[config.mk]
export PLATFORM = asap7
export DESIGN_NAME = magnitude_comparator_serial
export DESIGN_NICKNAME = d
export VERILOG_FILES = /design/src/rtl/magnitude_comparator_serial.sv
export SDC_FILE = /design/constraint.sdc
export NUM_CORES = 1
export LEC_CHECK = 0
export BUFFER_PORTS_ARGS = -buffer_cell BUFx4_ASAP7_75t_R
export CAP_MARGIN = 15
export CORE_UTILIZATION = 30
export CORNER = BC
export CTS_CLUSTER_SIZE = 30
export DETAILED_ROUTE_END_ITERATION = 8
export SLEW_MARGIN = 20
export SYNTH_ARGS = -nofsm -noshare
export SYNTH_HDL_FRONTEND = slang
export SYNTH_SLANG_ARGS = --single-unit
[constraint.sdc]
# times in ps, capacitances in fF
create_clock -name clk -period 270 [get_ports clk]
set_input_delay 27 -clock clk [delete_from_list [all_inputs] [get_ports clk]]
set_output_delay 27 -clock clk [all_outputs]
set_load 10 [all_outputs]
[src/rtl/magnitude_comparator_serial.sv]
// magnitude_comparator_serial
// Digit-serial magnitude comparator: compares two WIDTH-bit operands DIGIT
// bits per cycle, most-significant digit first, unsigned or two's-complement.
// Results are one-hot lt/gt/eq flags.
//
// Handshake rules for both ports:
// - A transfer happens on a rising edge where valid && ready.
// - in_ready is high only in IDLE.
// - While out_valid is high and out_ready is low, the flags and out_valid
//   stay stable.
//
// Optional build macro COMPARE_EARLY_EXIT_EN: when defined, the compare ends
// on the edge that records the first unequal digit. When undefined, every
// compare takes NUM_STEPS cycles (constant time). The result flags are the
// same in both builds.
module magnitude_comparator_serial #(
  parameter int WIDTH = 16,
  parameter int DIGIT = 4
) (
  input  logic             clk,
  input  logic             rst_n,
  input  logic             in_valid,
  output logic             in_ready,
  input  logic [WIDTH-1:0] a,
  input  logic [WIDTH-1:0] b,
  input  logic             signed_mode,
  output logic             out_valid,
  input  logic             out_ready,
  output logic             lt,
  output logic             gt,
  output logic             eq,
  output logic [1:0]       dbg_state
);

  localparam int NUM_STEPS = WIDTH / DIGIT;
  localparam int CNT_W     = (NUM_STEPS > 1) ? $clog2(NUM_STEPS) : 1;
  localparam logic [CNT_W-1:0] LAST_STEP = CNT_W'(NUM_STEPS - 1);

  typedef enum logic [1:0] {
    S_IDLE    = 2'd0,
    S_COMPARE = 2'd1,
    S_DONE    = 2'd2
  } state_e;

  state_e           state_q, state_d;
  logic [CNT_W-1:0] step_q;
  logic [WIDTH-1:0] a_q, b_q;
  logic             signed_q;
  logic             lt_q, gt_q, eq_q, decided_q;

  logic [DIGIT-1:0] a_dig, b_dig;
  logic             dig_differs, dig_lt;

  // Current digit pair. The operand registers shift left each step, so the
  // digit under test always sits at the top. On the first step of a signed
  // compare, both sign bits are flipped so an unsigned compare orders
  // two's-complement values correctly.
  always_comb begin
    a_dig = a_q[WIDTH-1 -: DIGIT];
    b_dig = b_q[WIDTH-1 -: DIGIT];
    if (signed_q && (step_q == '0)) begin
      a_dig[DIGIT-1] = ~a_dig[DIGIT-1];
      b_dig[DIGIT-1] = ~b_dig[DIGIT-1];
    end
    dig_differs = (a_dig != b_dig);
    dig_lt      = (a_dig < b_dig);
  end

  // State register.
  always_ff @(posedge clk or negedge rst_n) begin
    if (!rst_n) begin
      state_q <= S_IDLE;
    end else begin
      state_q <= state_d;
    end
  end

  // Next-state logic.
  always_comb begin
    state_d = state_q;
    case (state_q)
      S_IDLE: begin
        if (in_valid) state_d = S_COMPARE;
      end
      S_COMPARE: begin
        if (step_q == LAST_STEP) state_d = S_DONE;
`ifdef COMPARE_EARLY_EXIT_EN
        if (!decided_q && dig_differs) state_d = S_DONE;
`endif
      end
      S_DONE: begin
        if (out_ready) state_d = S_IDLE;
      end
      default: state_d = S_IDLE;
    endcase
  end

  // Outputs are decoded from registers only. The flags are masked
  // outside DONE, so a decision recorded mid-compare never leaks out.
  always_comb begin
    in_ready  = (state_q == S_IDLE);
    out_valid = (state_q == S_DONE);
    lt        = out_valid & lt_q;
    gt        = out_valid & gt_q;
    eq        = out_valid & eq_q;
    dbg_state = state_q;
  end

  // Operand capture, digit stepping and decision recording.
  always_ff @(posedge clk or negedge rst_n) begin
    if (!rst_n) begin
      step_q    <= '0;
      a_q       <= '0;
      b_q       <= '0;
      signed_q  <= 1'b0;
      lt_q      <= 1'b0;
      gt_q      <= 1'b0;
      eq_q      <= 1'b0;
      decided_q <= 1'b0;
    end else begin
      case (state_q)
        S_IDLE: begin
          if (in_valid) begin
            a_q       <= a;
            b_q       <= b;
            signed_q  <= signed_mode;
            step_q    <= '0;
            lt_q      <= 1'b0;
            gt_q      <= 1'b0;
            eq_q      <= 1'b0;
            decided_q <= 1'b0;
          end
        end
        S_COMPARE: begin
          a_q    <= a_q << DIGIT;
          b_q    <= b_q << DIGIT;
          step_q <= step_q + CNT_W'(1);
          // The first unequal digit decides. Later digits are ignored.
          if (!decided_q && dig_differs) begin
            decided_q <= 1'b1;
            lt_q      <= dig_lt;
            gt_q      <= ~dig_lt;
          end
          // If every digit matched, the operands are equal.
          if ((state_d == S_DONE) && !decided_q && !dig_differs) begin
            eq_q <= 1'b1;
          end
        end
        default: ;
      endcase
    end
  end

endmodule

[asap7_excerpts/config.mk]
# From asap7/config.mk (excerpt)
# A value set with ?= is a default, which the design's own settings replace.
export DONT_USE_CELLS          = *x1p*_ASAP7* *xp*_ASAP7*
export DONT_USE_CELLS          += SDF* ICG*
export MIN_ROUTING_LAYER       ?= M2
export MIN_CLK_ROUTING_LAYER   ?= M4
export MAX_ROUTING_LAYER       ?= M7
[asap7_excerpts/tech.lef]
# From asap7/lef/asap7_tech_1x_201209.lef (excerpt)
LAYER M2
  TYPE ROUTING ;
  DIRECTION HORIZONTAL ;
  WIDTH 0.018 ;
  PITCH 0.045 0.036 ;
END M2
LAYER M3
  TYPE ROUTING ;
  DIRECTION VERTICAL ;
  PITCH 0.036 ;
  WIDTH 0.018 ;
END M3
LAYER M4
  TYPE ROUTING ;
  DIRECTION HORIZONTAL ;
  PITCH 0.048 ;
  WIDTH 0.024 ;
END M4
LAYER M5
  TYPE ROUTING ;
  DIRECTION VERTICAL ;
  PITCH 0.048 ;
  WIDTH 0.024 ;
END M5
LAYER M6
  TYPE ROUTING ;
  DIRECTION HORIZONTAL ;
  PITCH 0.064 ;
  WIDTH 0.032 ;
END M6
LAYER M7
  TYPE ROUTING ;
  DIRECTION VERTICAL ;
  PITCH 0.064 ;
  WIDTH 0.032 ;
  TYPE ROUTING ;
  DIRECTION VERTICAL ;
END M7
# From asap7/lef/asap7sc7p5t_28_R_1x_220121a.lef (excerpt)
SITE asap7sc7p5t
  CLASS CORE ;
  SIZE 0.054 BY 0.270 ;
END asap7sc7p5t
[asap7_excerpts/setRC.tcl]
# From asap7/setRC.tcl (excerpt)
# kohm/um and fF/um, for estimates until the routed wires are extracted.
set_layer_rc -layer M2 -resistance 4.62311E-02 -capacitance 1.84542E-01
set_layer_rc -layer M3 -resistance 3.63251E-02 -capacitance 1.53955E-01
set_layer_rc -layer M4 -resistance 2.03083E-02 -capacitance 1.89434E-01
set_layer_rc -layer M5 -resistance 1.93005E-02 -capacitance 1.71593E-01
set_layer_rc -layer M6 -resistance 1.18619E-02 -capacitance 1.76146E-01
set_layer_rc -layer M7 -resistance 1.25311E-02 -capacitance 1.47030E-01
set_wire_rc -signal -resistance 3.23151E-02 -capacitance 1.73323E-01
set_wire_rc -clock -resistance 5.13971E-02 -capacitance 1.44549E-01
[asap7_excerpts/cells.lib]
/* An excerpt, not the whole library; the values are those that the flow read. It holds, for a
   selection of cell families, the type with the most instances after synthesis of run 1. It also
   covers part of the worst setup path after layout of run 1. Delay tables are given for some arcs
   of that path, cut to the rows and columns near its slews and loads. Units and nominal conditions,
   the same in each file, are given once. Other cells, attributes and tables are omitted. */
/* asap7/lib/NLDM/asap7sc7p5t_AO_RVT_FF_nldm_211120.lib.gz */
library (asap7sc7p5t_AO_RVT_FF_nldm_211120) {
  delay_model : table_lookup;
  capacitive_load_unit (1,ff);
  leakage_power_unit : "1pW";
  time_unit : "1ps";
  voltage_unit : "1V";
  nom_temperature : 0;
  nom_voltage : 0.77;
  operating_conditions (PVT_0P77V_0C) {
    process : 1;
    temperature : 0;
    voltage : 0.77;
  }
  cell (AOI21x1_ASAP7_75t_R) {
    area : 0.11664;
    leakage_power () {
      value : 80.7926;
    }
    pin (Y) {
      direction : output;
      function : "(!A1 * !B) + (!A2 * !B)";
    }
    pin (A1) {
      direction : input;
      capacitance : 1.23979;
    }
    pin (A2) {
      direction : input;
      capacitance : 1.08977;
    }
    pin (B) {
      direction : input;
      capacitance : 1.24162;
    }
  }
}
/* asap7/lib/NLDM/asap7sc7p5t_INVBUF_RVT_FF_nldm_220122.lib.gz */
library (asap7sc7p5t_INVBUF_RVT_FF_nldm_211120) {
  lu_table_template (delay_template_7x7_x1) {
    variable_1 : input_net_transition;
    variable_2 : total_output_net_capacitance;
  }
  cell (BUFx4_ASAP7_75t_R) {
    area : 0.10206;
    pin (Y) {
      direction : output;
      function : "A";
      timing () {
        related_pin : "A";
        timing_sense : positive_unate;
        timing_type : combinational;
        cell_fall (delay_template_7x7_x1) {
          index_1 ("5, 10, 20");
          index_2 ("5.76, 11.52");
          values ( \
            "21.5124, 25.7711", \
            "23.065, 27.3391", \
            "26.5185, 30.7907" \
          );
        }
      }
    }
    pin (A) {
      direction : input;
      capacitance : 0.581966;
    }
  }
  cell (INVx1_ASAP7_75t_R) {
    area : 0.04374;
    pin (Y) {
      direction : output;
      function : "!A";
      timing () {
        related_pin : "A";
        timing_sense : negative_unate;
        timing_type : combinational;
        cell_fall (delay_template_7x7_x1) {
          index_1 ("40, 80");
          index_2 ("1.44, 2.88");
          values ( \
            "13.0167, 18.6943", \
            "16.525, 24.021" \
          );
        }
      }
    }
    pin (A) {
      direction : input;
      capacitance : 0.683716;
    }
  }
}
/* asap7/lib/NLDM/asap7sc7p5t_OA_RVT_FF_nldm_211120.lib.gz */
library (asap7sc7p5t_OA_RVT_FF_nldm_211120) {
  cell (OA211x2_ASAP7_75t_R) {
    area : 0.11664;
    leakage_power () {
      value : 109.87;
    }
    pin (Y) {
      direction : output;
      function : "(A1 * B * C) + (A2 * B * C)";
    }
    pin (A1) {
      direction : input;
      capacitance : 0.541166;
    }
    pin (A2) {
      direction : input;
      capacitance : 0.570419;
    }
    pin (B) {
      direction : input;
      capacitance : 0.437017;
    }
    pin (C) {
      direction : input;
      capacitance : 0.447261;
    }
  }
}
/* asap7/lib/NLDM/asap7sc7p5t_SIMPLE_RVT_FF_nldm_211120.lib.gz */
library (asap7sc7p5t_SIMPLE_RVT_FF_nldm_250407) {
  lu_table_template (delay_template_7x7) {
    variable_1 : input_net_transition;
    variable_2 : total_output_net_capacitance;
  }
  cell (NAND2x1_ASAP7_75t_R) {
    area : 0.08748;
    cell_leakage_power : 73.0228;
    leakage_power () {
      value : 73.0228;
    }
    pin (Y) {
      direction : output;
      function : "(!A) + (!B)";
      timing () {
        related_pin : "A";
        timing_sense : negative_unate;
        timing_type : combinational;
        cell_rise (delay_template_7x7) {
          index_1 ("20, 40");
          index_2 ("5.76, 11.52, 23.04");
          values ( \
            "26.4519, 41.6977, 72.0438", \
            "33.49, 48.736, 79.0879" \
          );
        }
      }
    }
    pin (A) {
      direction : input;
      capacitance : 1.07898;
    }
    pin (B) {
      direction : input;
      capacitance : 1.08055;
    }
  }
  cell (NOR2x1_ASAP7_75t_R) {
    area : 0.08748;
    pin (Y) {
      direction : output;
      function : "(!A * !B)";
      timing () {
        related_pin : "B";
        timing_sense : negative_unate;
        timing_type : combinational;
        cell_fall (delay_template_7x7) {
          index_1 ("20, 40, 80");
          index_2 ("0.72, 1.44");
          values ( \
            "8.81029, 11.4265", \
            "11.1162, 14.5169", \
            "14.1667, 18.6409" \
          );
        }
      }
    }
    pin (A) {
      direction : input;
      capacitance : 1.08944;
    }
    pin (B) {
      direction : input;
      capacitance : 1.10419;
    }
  }
}
/* asap7/lib/NLDM/asap7sc7p5t_SEQ_RVT_FF_nldm_220123.lib */
library (asap7sc7p5t_SEQ_RVT_FF_nldm_220123) {
  lu_table_template (delay_template_7x7) {
    variable_1 : input_net_transition;
    variable_2 : total_output_net_capacitance;
  }
  cell (DFFASRHQNx1_ASAP7_75t_R) {
    area : 0.37908;
    leakage_power () {
      value : 190.671;
    }
    pin (QN) {
      direction : output;
      function : "IQN";
      timing () {
        related_pin : "CLK";
        timing_sense : non_unate;
        timing_type : rising_edge;
        cell_rise (delay_template_7x7) {
          index_1 ("10, 20, 40");
          index_2 ("2.88, 5.76, 11.52");
          values ( \
            "47.8334, 57.5094, 74.0094", \
            "50.5411, 60.2201, 76.7139", \
            "54.4694, 64.1477, 80.6348" \
          );
        }
      }
    }
    pin (CLK) {
      direction : input;
      capacitance : 0.503152;
    }
    pin (D) {
      direction : input;
      capacitance : 0.623429;
    }
    pin (RESETN) {
      direction : input;
      capacitance : 0.802909;
    }
    pin (SETN) {
      direction : input;
      capacitance : 1.16446;
    }
    ff (IQN,IQNN) {
      clear : "!SETN";
      clocked_on : "CLK";
      next_state : "!D";
      preset : "!RESETN";
    }
  }
}
Yosys cells after proc, flatten, opt, wreduce, memory -nomap -nowiden:

Cells that the tools add are included.

* bits in registers: 41
* input bits: 37
* output and inout bits: 7
* word-level logic and storage cells: 59

* add/subtract/negate cells: 1
* magnitude comparators: 1
* eq/ne operators: 8
* multiplexer cells: 21
* bitwise gates (word level): 6
* reductions and logical operators: 13

Operator list (number)
* 16-bit case mux with 2 select lines: 2
* 16-bit 2-to-1 mux: 2
* 2-bit 2-to-1 mux: 4
* 1-bit case mux with 2 select lines: 4
* 1-bit 2-to-1 mux: 7
* 2-bit equality test, second input constant: 3
* 2-bit inequality test, second input constant: 3
* 2-bit case mux with 3 select lines: 1
* 3-bit AND reduction: 2
* 1-bit logical AND: 4
* 2-bit zero test: 2
* 4-bit < comparator: 1
* 4-bit inequality test: 1
* 2-bit case mux with 2 select lines: 1
* 2-bit AND reduction: 2
* 1-bit bitwise AND: 3
* 1-bit NOT: 3
* 2-bit by 1-bit adder with 2-bit output, second input constant: 1
* 2-bit by 1-bit equality test with 1-bit output, second input constant: 1
* 1-bit zero test: 2
* 2-bit nonzero test: 1

Logic depth before layout (Yosys ltp):

Gate-level depths: netlist of run 1.

* depth after elaboration: 8
* depth in mapped cells: 6
* mapped depth without buffers: 5

Worst setup path before layout of run 1:

No wires, ideal clock.

* kind: register to output
* start point: register state_q[1] (netlist: dbg_state[1])
* end point: output eq
* arrival: 164.4 ps
* data required time: 243.0 ps
* slack: 78.6 ps
* cell stages (with the launch flop): 5
* path buffers: 1
* cell sequence: DFFASRHQNx1 BUFx4f INVx1 NAND2x1 NOR2x1

* cells in the longest elaborated chain, start to end: 2

Ends and longest elaborated chain
* from (decl): RTL line 45 `state_e state_q, state_d;`
* from (signal assigned): RTL line 74 `state_q <= state_d;`
* 2-bit equality test: RTL line 102 `out_valid = (state_q == S_DONE);`
* 1-bit bitwise AND: RTL line 105 `eq = out_valid & eq_q;`
* to (decl): RTL line 31 `output logic eq,`

Every way passes these cells.

Worst setup path in the final report of run 1:

* start point: register state_q[1] (netlist: dbg_state[1])
* end point: output gt

* cells in the longest elaborated chain, start to end: 2

Ends and longest elaborated chain
* 2-bit equality test: RTL line 102
* 1-bit bitwise AND: RTL line 104 `gt = out_valid & gt_q;`
* to (decl): RTL line 30 `output logic gt,`

Every way passes these cells.

Use of the excerpt's cells after synthesis of run 1:

Cells by type
* DFFASRHQNx1: number 41, area of all instances 15.542 um^2
* NAND2x1: number 27, area of all instances 2.362 um^2
* OA211x2: number 26, area of all instances 3.033 um^2
* AOI21x1: number 24, area of all instances 2.799 um^2
* INVx1: number 19, area of all instances 0.831 um^2
* NOR2x1: number 6, area of all instances 0.525 um^2
* types not in the excerpt (19): number 53, area of all instances 5.628 um^2
* total: number 196, area of all instances 30.720 um^2

Slew, load and delay along the final worst setup path of run 1:

Loads are pin plus wire capacitance. Wire resistance can move a delay away from a plain table lookup.

* kind: register to output
* clock arrival at the launching flip-flop: 38.8 ps

Arcs
* DFFASRHQNx1: arc CLK->QN, transitions rise->rise, wire delay to the input 0.0 ps, input transition 26.1 ps, fanout 8, load capacitance 7.88 fF, arc delay 67.2 ps
* INVx1: arc A->Y, transitions rise->fall, wire delay to the input 0.7 ps, input transition 57.7 ps, fanout 2, load capacitance 1.97 fF, arc delay 16.9 ps
* NAND2x1: arc A->Y, transitions fall->rise, wire delay to the input 0.1 ps, input transition 22.3 ps, fanout 5, load capacitance 5.83 fF, arc delay 27.2 ps
* NOR2x1: arc B->Y, transitions rise->fall, wire delay to the input 0.8 ps, input transition 43.0 ps, fanout 1, load capacitance 0.61 fF, arc delay 10.8 ps
* BUFx4: arc A->Y, transitions fall->fall, wire delay to the input 0.0 ps, input transition 12.1 ps, fanout 1, load capacitance 10.13 fF, arc delay 26.6 ps

* arrival: 190.0 ps
* data required time: 243.0 ps
* slack: 53.0 ps

==> results.txt, run 1 <==
* Unrepaired setup endpoints after global routing: no
- Worst-skew pair later-pin latency: 39 ps
- Post-DP Area: 38.11 µm²
- Max-slew headroom: 69.59%
- CTS built an H-tree with a depth of 2.
- By startpoint and endpoint, the worst setup path is classified as reg -> out.
* Max-cap violations: 0
- Overall fraction of global-route tracks in use: 4.981%
- The filler cells instantiated in the layout total 520.
- In the final routing, the length of wire on M2 measures 234 µm.
- Clock-pin slew reported for the worst setup and hold paths after clock tree synthesis: 26 ps
- The number of antenna diodes in the final layout is 0.
- Routed length on M3: 265 µm
- P_leak: 16.93 nW
- Synth area leader: DFFASRHQNx1_ASAP7_75t_R
- Nets: 315
- The congestion estimate from routability-driven global placement came to 0.5220.
* Worst-case setup slack after placement: 85.85 ps
- The count of nets left with antenna violations once routing finished came out at 0.
- Routed via count divided by cell count: 5.938
* Post-detailed-routing wire length: 576 µm
- Most frequent cells in the layout: 43 x BUFx4_ASAP7_75t_R, 41 x DFFASRHQNx1_ASAP7_75t_R, 41 x TIEHIx1_ASAP7_75t_R
- Post-route standard cell area excluding fillers: 38.87 µm²
* Hold Path Origin: signed_mode
* Vias after detailed routing: 2,090
* Proportion of synthesized chip area in sequential cells: 50.59%
- The via count of the first global-routing pass is 1,977.
- Crit share post-route: 80.38%
* # rows: 37
- At the worst endpoint, the arrival time is 190 ps.
- The initial utilization of the core area, before any placement, comes to 30.62%.
- Dividing the synthesized area by the synthesized cell count gives 0.1567 µm².
- Gate count of the mapped netlist: 196
- Static timing analysis puts the maximum clock frequency at 4608 MHz.
- Worst Clk Skew: 3.399 ps
- The routed design could run at a clock period as short as 217.0 ps.
- Maximum clock insertion buffer count: 2
- Maximum number of pins on one net before global-route repair: 52
- Yosys cell types: 25
* Routed M4 length: 57 µm
* Most used flip-flop cell after synthesis: DFFASRHQNx1_ASAP7_75t_R
- Fraction of layout cells with a size suffix above 1: 33.81%
- For this run, the number of Yosys warnings is 1.
* Start point of the critical path: dbg_state[1]$_DFF_PN0_
* Required time of the critical path: 243 ps
- During placement, the flow inserted port buffers numbering 43.
- Final Util: 38.74%
- Area growth from synthesis to layout: 26.53%
- Syn Std Cell Area: 30.72 µm²
* Post-synthesis sequential element count: 41
- Counting the buffers created by CTS gives 5.
- Setup violations remaining at the end of the flow were counted as 0.
- Run status: finished, final reports clean
* Half-perimeter wire length after placement: 412.9 µm
* Critical Path Fanout Max: 8
- Synth top area share: 50.59%
* Global route overflow: 0
- At the pin with the least slew margin, the transition time is 97.33 ps.
* Wire length of the first global-routing pass: 943 µm
* Worst min-delay path class: in -> reg
- Most common cell after layout, fill and taps aside: BUFx4_ASAP7_75t_R
- By area the synthesized netlist is led by DFFASRHQNx1_ASAP7_75t_R 51%, OA211x2_ASAP7_75t_R 9.9%, AOI21x1_ASAP7_75t_R 9.1%.
- 44 I/O pins were placed.
* Die Height: 12.12 µm
- Die Area: 146.9 µm²
- Detailed router's first-iteration violation count: 64
* Die Wd: 12.12 µm
* Library cell used as clock root buffer: BUFx2_ASAP7_75t_R
- After detailed routing, the average wire length per cell comes to 1.636 µm.
- Highest ir drop seen on vdd: 6.667 mV
- The startpoint identified for the worst register-to-register timing path is dbg_state[1]$_DFF_PN0_.
* Areal power density over the cells: 33,910 nW/µm²
- STA classifies the critical path endpoint as a primary output.
- The worst setup path is launched from a register.
- Sink Count: 41
- Max Slew Vio Count: 0
- Once routing completed, OpenROAD measured the worst setup slack at 52.98 ps.
* Core area: 100.3 µm²
* TritonCTS clock tree: built
- The count of final hold-check violations was 0.
* Final routed DRC violation total: 0
- Number of iterations in the first detailed-routing pass: 2
* Fraction of registers with async set/reset: 100.0%
* Aggregate negative setup slack: 0 ps
==> layout make-up <==
| cell class | count | area, µm² | area share, % |
|---|---|---|---|
| Sequential cell | 41 | 15.54 | 39.99 |
| Multi-Input combinational cell | 121 | 12.99 | 33.42 |
| Timing Repair Buffer | 48 | 4.855 | 12.49 |
| Tap cell | 74 | 2.158 | 5.551 |
| Tie cell | 41 | 1.793 | 4.614 |
| Inverter | 20 | 0.9185 | 2.363 |
| Clock buffer | 7 | 0.6124 | 1.575 |
==> cells in the mapped netlist, drive strengths merged (2+ instances only) <==
cell and count:
OR4 2, AOI21 24, NAND2 28, OA211 26, INV 20, AO32 8, AND3 4, NOR2 6
BUF 13, OAI21 3, DFFASRHQN 41, OA21 4, AO21 6, XOR2 4
==> metal layers <==
layer  GRT usage [%]  share of wire (%)  vias to the layer above
M4             2.189                9.9                       24
M6                 0                  0                        0
M1                 -                  -                      805
M2             12.00                 41                     1149
M3             8.790                 46                      112
M7                 0                  0                        -
M5             1.677                3.3                        0
==> power by group <==
group          internal (mW)  total [mW]  leakage, nW  switching, mW
Combinational          0.336       0.708         11.8          0.372
Sequential             0.387       0.493         4.71          0.106
Clock                 0.0465       0.117        0.413         0.0710
==> path summary, 6_finish.rpt <==
| kind | end | slack [ps] | depth (start not counted) |
|---|---|---|---|
| min in group asynchronous | a_q[12]$_DFFE_PN0P_ | 8 | 2 |
| max reg2reg | a_q[9]$_DFFE_PN0P_ | 77 | 5 |
| min | signed_q$_DFFE_PN0P_ | 4 | 2 |
| max | gt | 53 | 4 |
| min reg2reg | a_q[8]$_DFFE_PN0P_ | 39 | 1 |
| max in group asynchronous | b_q[7]$_DFFE_PN0P_ | 240 | 2 |
==> flip-flops by register name, summed over array words and instances, names as in the netlist <==
name and flops:
eq_q 1, decided_q 1, step_q 2, b_q 16
dbg_state 2, lt_q 1, gt_q 1, a_q 16
signed_q 1
==> metrics by stage <==
step                      total power [mW]  hold WS, ps  std cells
after global placement               1.209        38.14        343
after detailed placement             1.213        38.77        343
after global routing                 1.372       0.4409        352
after floorplan                      1.141        10.10        236
final                                1.318        3.656        352
after CTS                            1.326        2.462        352
==> cells by family (layout without fill, tap and decap cells) <==
| group | count (synthesis) | count (layout) | share of synthesized area [%] |
|---|---|---|---|
| compound gates | 74 | 74 | 27.57 |
| buf+inv | 33 | 75 | 6.977 |
| xor+xnor | 4 | 4 | 2.088 |
| other cells | 1 | 41 | 0.1424 |
| simple gates | 43 | 43 | 12.62 |
| flops | 41 | 41 | 50.59 |
==> timing repair <==
| action | 4_1_cts | 5_1_grt |
|---|---|---|
| setup buffers | 0 | 0 |
| hold buffers | 2 | 0 |
| endpoints found under the hold margin | 9 | 0 |
| resized for setup | 0 | 0 |
==> critical path, stage by stage (launching register included) <==
cell and delay (ps):
DFFASRHQNx1_ASAP7_75t_R 67, INVx1_ASAP7_75t_R 17, NAND2x1_ASAP7_75t_R 27, NOR2x1_ASAP7_75t_R 11
BUFx4_ASAP7_75t_R 27
(Power assumes the default switching activity.)
==> run 2, diff against run 1 <==
- clock period: 270 -> 182 ps (I/O delays scaled with it)
==> results.txt, run 2 (same netlist as run 1, synthesis figures left out) <==
- The data arrival time of the critical path was 160 ps (-30 ps).
- The cell family contributing the most delay on the critical path is flip-flops.
* Critical Path Fanout Max: 5 (-3)
- The number of buffers created by CTS was 5 (unchanged).
* Sink Count: 41 (unchanged)
- The buffers plus inverters on the worst setup path was 2 (unchanged).
- Static timing analysis puts the maximum clock frequency at 5598 MHz.
* Count of buffers from port buffering: 43 (unchanged)
* Run status: finished, final reports clean
* Final Util: 40.60% (+1.9 points)
* Number of iterations in the first detailed-routing pass: 4 (+2)
- Maximum clock insertion buffer count: 2 (unchanged)
- The power per unit of standard cell area was 49,640 nW/µm² (+46%).
- P_leak: 18.79 nW (+11%)
* Overall fraction of global-route tracks in use: 5.231% (+0.25 points)
* Library cell used as clock root buffer: BUFx2_ASAP7_75t_R
- Largest stage delay, worst path: 54 ps (-13 ps)
* Type of destination of the critical path: primary output
* CP Launch Type: register
- The switching power of the nets was 0.8492 mW (+55%).
- The die outline area was 146.9 µm² (unchanged).
- Share of total power in sequential cells: 35.4% (-2.0 points)
- The core footprint is 100.3 µm² (unchanged).
* Number of hold violations in the final report: 0 (unchanged)
* Post-detailed-routing wire length: 597 µm (+3.6%)
- Max-slew headroom: 74.02% (+4.4 points)
- Max-cap violations: 0 (unchanged)
- Relative to the synthesized area, the layout overhead comes to 32.61%.
- Die Wd: 12.12 µm (unchanged)
- The remaining global-route overflow is 0 (unchanged).
- The fraction of layout cells with a size suffix above 1 came to 38.72% (+4.9 points).
* Nets: 333 (+5.7%)
- Unrepaired setup endpoints after global routing: yes
* Via count of the first global-routing pass: 2,147 (+8.6%)
- Clock period minus worst slack: 178.6 ps
* Wire length of the first global-routing pass: 1005 µm (+6.6%)
- The maximum number of pins on one net before global-route repair came to 40 (-23%).
- Clock-pin slew reported for the worst setup and hold paths after clock tree synthesis: 30 ps (+4 ps)
- Most frequent cells in the layout: 41 x DFFASRHQNx1_ASAP7_75t_R, 41 x TIEHIx1_ASAP7_75t_R, 38 x BUFx4_ASAP7_75t_R
- Required time of the critical path: 164 ps (-79 ps)
- TritonCTS clock tree: built
- Post-detailed-route wirelength per cell: 1.609 µm (-1.7%)
* Final hold slack: 4.604 ps (+0.9483 ps)
- The floorplan die height is 12.12 µm (unchanged).
- The number of pins with negative max-slew slack in the final report was 0 (unchanged).
* CP max-delay cell: DFFASRHQNx1_ASAP7_75t_R
- The total design power came to 2.022 mW (+53%).
* # rows: 37 (unchanged)
- Count of H-tree levels built during CTS: 2 (unchanged)
* Half-perimeter wire length after placement: 428.4 µm (+3.8%)
* Registers with the most flip-flops: a_q (16), b_q (16)
- The tightest min-delay check is of the in -> reg type.
- Initial core utilization: 30.62% (unchanged)
- Worst setup path category: reg -> out
- The total internal power came to 1.173 mW (+52%).
- The latest clock arrival within the worst-skew pair is 41 ps (+2 ps).
- Traced cell by cell, the critical path runs through BUFx3 > NAND2x2 > NOR2x1 > BUFx6f.
- Comb power frac: 56.1% (+2.4 points)
* Detailed router's first-iteration violation count: 117 (+83%)
- Residual antenna-violating net count after detailed routing: 0 (unchanged)
* Worst Clk Skew: 3.786 ps (+0.3869 ps)
- The final weighted congestion in routability-driven placement was 0.5426 (+3.9%).
- The worst supply voltage drop on vdd is 12.22 mV (+83%).
- Count of antenna diodes in the layout: 0 (unchanged)
- Routed via count divided by cell count: 5.860 (-1.3%)
- Clk pwr share: 8.4% (-0.5 points)
- Endpoints failing setup: 0 (unchanged)
- Measured slew at the worst slew-check pin: 83.14 ps (-14.19 ps)
- In the finished design, the share of the clock period the worst path needs comes to 98.15%.
- The I/O pin count was 44 (unchanged).
- The switching fraction of total power was 41.99% (+0.35 points).
- The number of design rule violations left after detail routing came to 0 (unchanged).
- Vias after detailed routing: 2,174 (+4.0%)
==> run 2: cell count changes in the layout (fill, tap and decap cells not counted) <==
cell	delta
INVx2_ASAP7_75t_R	+1
NAND2x2_ASAP7_75t_R	+1
INVx1_ASAP7_75t_R	-1
BUFx4_ASAP7_75t_R	-5
BUFx2_ASAP7_75t_R	+12
AND2x4_ASAP7_75t_R	+1
NAND2x1_ASAP7_75t_R	-1
AND2x2_ASAP7_75t_R	-1
BUFx8_ASAP7_75t_R	-1
BUFx6f_ASAP7_75t_R	+7
BUFx3_ASAP7_75t_R	+4
INVx4_ASAP7_75t_R	+2
==> run 2: worst paths after layout <==
check	startpoint	end	slack [ps]	depth (start not counted)
min	in_valid	b_q[3]$_DFFE_PN0P_	5	2
min in group asynchronous	rst_n	a_q[14]$_DFFE_PN0P_	8	3
max reg2reg	dbg_state[0]$_DFF_PN0_	b_q[6]$_DFFE_PN0P_	14	4
min reg2reg	a_q[5]$_DFFE_PN0P_	a_q[5]$_DFFE_PN0P_	39	1
max	dbg_state[0]$_DFF_PN0_	lt	3	4
max in group asynchronous	rst_n	a_q[12]$_DFFE_PN0P_	130	4
==> run 2: power groups by stage <==
stage               registers [mW]  logic [mW]  clock network, mW
global placement             0.733        1.09                  0
finish                       0.717        1.13              0.171
detailed placement           0.736        1.10                  0
global route                 0.729        1.19              0.186
CTS                          0.719        1.13              0.175
floorplan                    0.715       0.977                  0
==> run 2: area by class of cell <==
class | count | area (µm²)
Clock buffer | 6 | 0.4374
Clock inverter | 2 | 0.1750
Fill cell | 530 | 59.60
Inverter | 20 | 0.9331
Multi-Input combinational cell | 121 | 13.11
Sequential cell | 41 | 15.54
Tap cell | 74 | 2.158
Tie cell | 41 | 1.793
Timing Repair Buffer | 66 | 6.590
==> run 2: what timing repair did <==
| action | 4_1_cts | 5_1_grt |
|---|---|---|
| pin swaps | 1 | 1 |
| setup buffers | 1 | 1 |
| resized for setup | 10 | 3 |
| setup endpoints to repair | 6 | 5 |
| hold buffers | 14 | 0 |
| hold endpoints to repair | 51 | 0 |
==> run 2: through the flow <==
step	TNS (ps)	std cells	cell area [µm²]	setup slack [ps]
after detailed placement	0	347	38.58	12.71
after CTS	-0.6728	370	40.58	-0.4199
after global placement	0	347	38.58	15.02
after floorplan	-1.670	236	32.47	-0.5568
after global routing	-11.26	371	40.74	-3.467
final	0	371	40.74	3.364
==> run 2: worst reg2reg max path, stage delays in order, from the launching register on <==
cell                     delay (ps)
DFFASRHQNx1_ASAP7_75t_R          54
INVx4_ASAP7_75t_R                12
OA21x2_ASAP7_75t_R               37
OA211x2_ASAP7_75t_R              43
AOI21x1_ASAP7_75t_R              10
==> run 2: routing by layer <==
layer | vias to the layer above | track usage (%) | wire length [µm]
M6 | 0 | 0 | 0
M3 | 100 | 9.757 | 287
M4 | 24 | 2.081 | 45
M2 | 1208 | 12.33 | 243
M1 | 842 | - | -
M5 | 0 | 1.565 | 20
M7 | - | 0 | 0
==> run 3, diff against run 2 <==
- CORE_UTILIZATION: 30 -> 50
- PLACE_DENSITY: unset -> 0.77
==> results.txt, run 3 (same netlist as run 1, synthesis figures left out) <==
- Post-DP Area: 38.14 µm² (-1.1%)
* Most frequent cells in the layout: 41 x DFFASRHQNx1_ASAP7_75t_R, 41 x TIEHIx1_ASAP7_75t_R, 38 x BUFx4_ASAP7_75t_R
* Cell chain of the critical path: BUFx3 > BUFx3 > NAND2x2 > BUFx6f > NAND2x1 > OA211x2 > AOI21x1
- Run status: finished, final reports clean
- Die Height: 9.838 µm (-19%)
- Max-slew headroom: 76.06% (+2.0 points)
- Worst-case setup slack after placement: 18.16 ps (+5.453 ps)
- Die Area: 96.79 µm² (-34%)
- The setup path with the least slack is of type reg -> reg.
* Final Instance Count excl. Fillers: 356 (-4.0%)
* Gpl congestion: 0.5493 (+1.2%)
- Post-detailed-routing wire length: 570 µm (-4.5%)
- Worst min-delay path class: in -> reg
- CP max-delay cell: DFFASRHQNx1_ASAP7_75t_R
- Number of buffers created by CTS: 5 (unchanged)
* Comb power frac: 56.6% (+0.5 points)
- Cell type with the highest occurrence count on the critical path: BUFx3_ASAP7_75t_R
- Measured slew at the worst slew-check pin: 76.61 ps (-6.521 ps)
- The count of vias placed by the detailed router is 2,213 (+1.8%).
- The number of clock sinks is 41 (unchanged).
- The final antenna-violating net count was 0 (unchanged).
* Registers with the most flip-flops: a_q (16), b_q (16)
* Post-detailed-route wirelength per cell: 1.601 µm (-0.50%)
- Count of buffers from port buffering: 43 (unchanged)
- Max-cap violations: 0 (unchanged)
* Die Wd: 9.838 µm (-19%)
- CP Launch Type: register
* Half-perimeter wire length after placement: 408.1 µm (-4.7%)
- Int Power: 1.191 mW (+1.5%)
- The instance count after placement with tap cells included is 330 (-4.9%).
- The maximum number of pins on one net before global-route repair came to 42 (+5.0%).
- CTS placed an instance of BUFx2_ASAP7_75t_R at the clock tree root.
* Wire length of the first global-routing pass: 943 µm (-6.2%)
- Compared with the post-synthesis result, the final layout area differs by 31.47%.
- Post-route standard cell area excluding fillers: 40.39 µm² (-0.86%)
- The effective utilization at floorplan is 52.26% (+22 points).
- The count of final hold-check violations was 0 (unchanged).
- Fraction of layout cells with a size suffix above 1: 39.33% (+0.61 points)
* Count of H-tree levels built during CTS: 2 (unchanged)
- Proportion of total power due to net switching: 41.38% (-0.61 points)
- The share of power burned in registers was 35.3% (about the same).
* Routed via count divided by cell count: 6.216 (+6.1%)
* Global route overflow: 0 (unchanged)
- The number of rows created at floorplan came to 28 (-24%).
- Clk pwr share: 8.1% (-0.3 points)
- P_leak: 18.94 nW (+0.79%)
- Endpoints failing setup: 0 (unchanged)
- The count of antenna diodes in the layout came to 0 (unchanged).
* Type of destination of the critical path: register
- The number of nets in the final layout came to 336 (+0.90%).
- The via count of the first global-routing pass was 2,189 (+2.0%).
* Unrepaired setup endpoints after global routing: yes
* Largest stage delay, worst path: 47 ps (-7 ps)
- Critical Path Fanout Max: 24 (+19)
- Worst-skew pair later-pin latency: 40 ps (about the same)
- Clock period minus worst slack: 178.3 ps (-0.3180 ps)
- Required time of the critical path: 208 ps (+44 ps)
* Areal power density over the cells: 50,300 nW/µm² (+1.3%)
- The core footprint was 58.79 µm² (-41%).
- The post-route worst setup slack came to 3.682 ps (+0.3180 ps).
* Overall fraction of global-route tracks in use: 7.541% (+2.3 points)
- TritonCTS clock tree: built
- Max Slew Vio Count: 0 (unchanged)
- The count of TritonRoute iterations in the first routing pass was 2 (-2).
* Final routed DRC violation total: 0 (unchanged)
- Clock-pin slew reported for the worst setup and hold paths after clock tree synthesis: 27 ps (-3 ps)
- Net switching power figure: 0.8407 mW (-1.0%)
- The maximum clock path buffer count came to 2 (unchanged).
* Worst Clk Skew: 3.046 ps (-0.7401 ps)
* FMAX: 5608 MHz (+0.18%)
- Crit share post-route: 97.98% (-0.17 points)
- The number of violations reported at the end of detailed-routing iteration 0 came to 34 (-71%).
* Highest ir drop seen on vdd: 9.608 mV (-21%)
- WP data arrival: 204 ps (+44 ps)
- IO Count: 44 (unchanged)
-- run 3: changes by cell type in the layout (fill, tap and decap cells not counted) --
cell                before  now
BUFx3_ASAP7_75t_R        6    9
BUFx4f_ASAP7_75t_R       0    3
BUFx6f_ASAP7_75t_R       8    6
INVx4_ASAP7_75t_R        3    1
AND2x2_ASAP7_75t_R       0    1
AND2x4_ASAP7_75t_R       1    0
BUFx2_ASAP7_75t_R       20   21
INVx2_ASAP7_75t_R        1    0
INVx3_ASAP7_75t_R        0    1
-- run 3: worst max-delay path, delay by kind of cell, from the launching register on --
| kind | cells | cell delay (ps) |
|---|---|---|
| AND/OR/NAND/NOR | 2 | 22 |
| buffers and inverters | 3 | 54 |
| AO/OA/AOI/OAI | 2 | 38 |
| flip-flops | 1 | 47 |
-- run 3: power by group through the flow --
stage | clock (mW) | combinational [mW] | sequential [mW]
after floorplan | 0 | 0.977 | 0.715
after global placement | 0 | 1.09 | 0.729
after detailed placement | 0 | 1.11 | 0.733
after CTS | 0.165 | 1.14 | 0.716
after global routing | 0.176 | 1.20 | 0.726
final | 0.165 | 1.15 | 0.716
-- run 3: worst paths after layout --
kind / from / end / slack [ps] / depth (start not counted)
max: dbg_state[1]$_DFF_PN0_ / a_q[5]$_DFFE_PN0P_ / 4 / 7
min: in_valid / b_q[3]$_DFFE_PN0P_ / 5 / 2
max reg2reg: dbg_state[1]$_DFF_PN0_ / a_q[5]$_DFFE_PN0P_ / 4 / 7
min reg2reg: a_q[9]$_DFFE_PN0P_ / a_q[9]$_DFFE_PN0P_ / 39 / 1
max in group asynchronous: rst_n / a_q[15]$_DFFE_PN0P_ / 151 / 3
min in group asynchronous: rst_n / a_q[1]$_DFFE_PN0P_ / 10 / 3
-- run 3: per-stage QoR --
stage | power, mW | utilization (%) | TNS, ps | hold WS [ps]
global route | 2.104 | 68.70 | -26.23 | 3.100
global placement | 1.823 | 64.88 | 0 | 30.46
finish | 2.031 | 68.70 | 0 | 4.664
detailed placement | 1.839 | 64.88 | 0 | 30.32
CTS | 2.023 | 68.13 | 0 | 0.5603
floorplan | 1.692 | - | -1.670 | 1.297
-- run 3: repair_timing --
item | 4_1_cts | 5_1_grt
hold endpoints to repair | 51 | 4
endpoints found under the setup margin | 5 | 5
gates resized for setup | 4 | 8
setup buffers | 4 | 1
gates cloned | 0 | 0
hold buffers | 12 | 1
pin swaps | 1 | 4
-- run 3: area by class of cell --
class / count / area, µm²
tie cells: 41 / 1.793
repair buffers: 69 / 6.838
clock buffers: 8 / 0.5832
fillers: 332 / 18.40
inverters: 20 / 0.9477
well taps: 56 / 1.633
multi-input cells: 121 / 13.05
flip-flops and latches: 41 / 15.54
-- run 3: routing by layer --
layer / track usage (%) / wire length (µm)
M4: 3.038 / 48
M6: 0 / 0
M2: 15.69 / 205
M3: 14.93 / 287
M5: 3.426 / 29
M7: 0 / 0
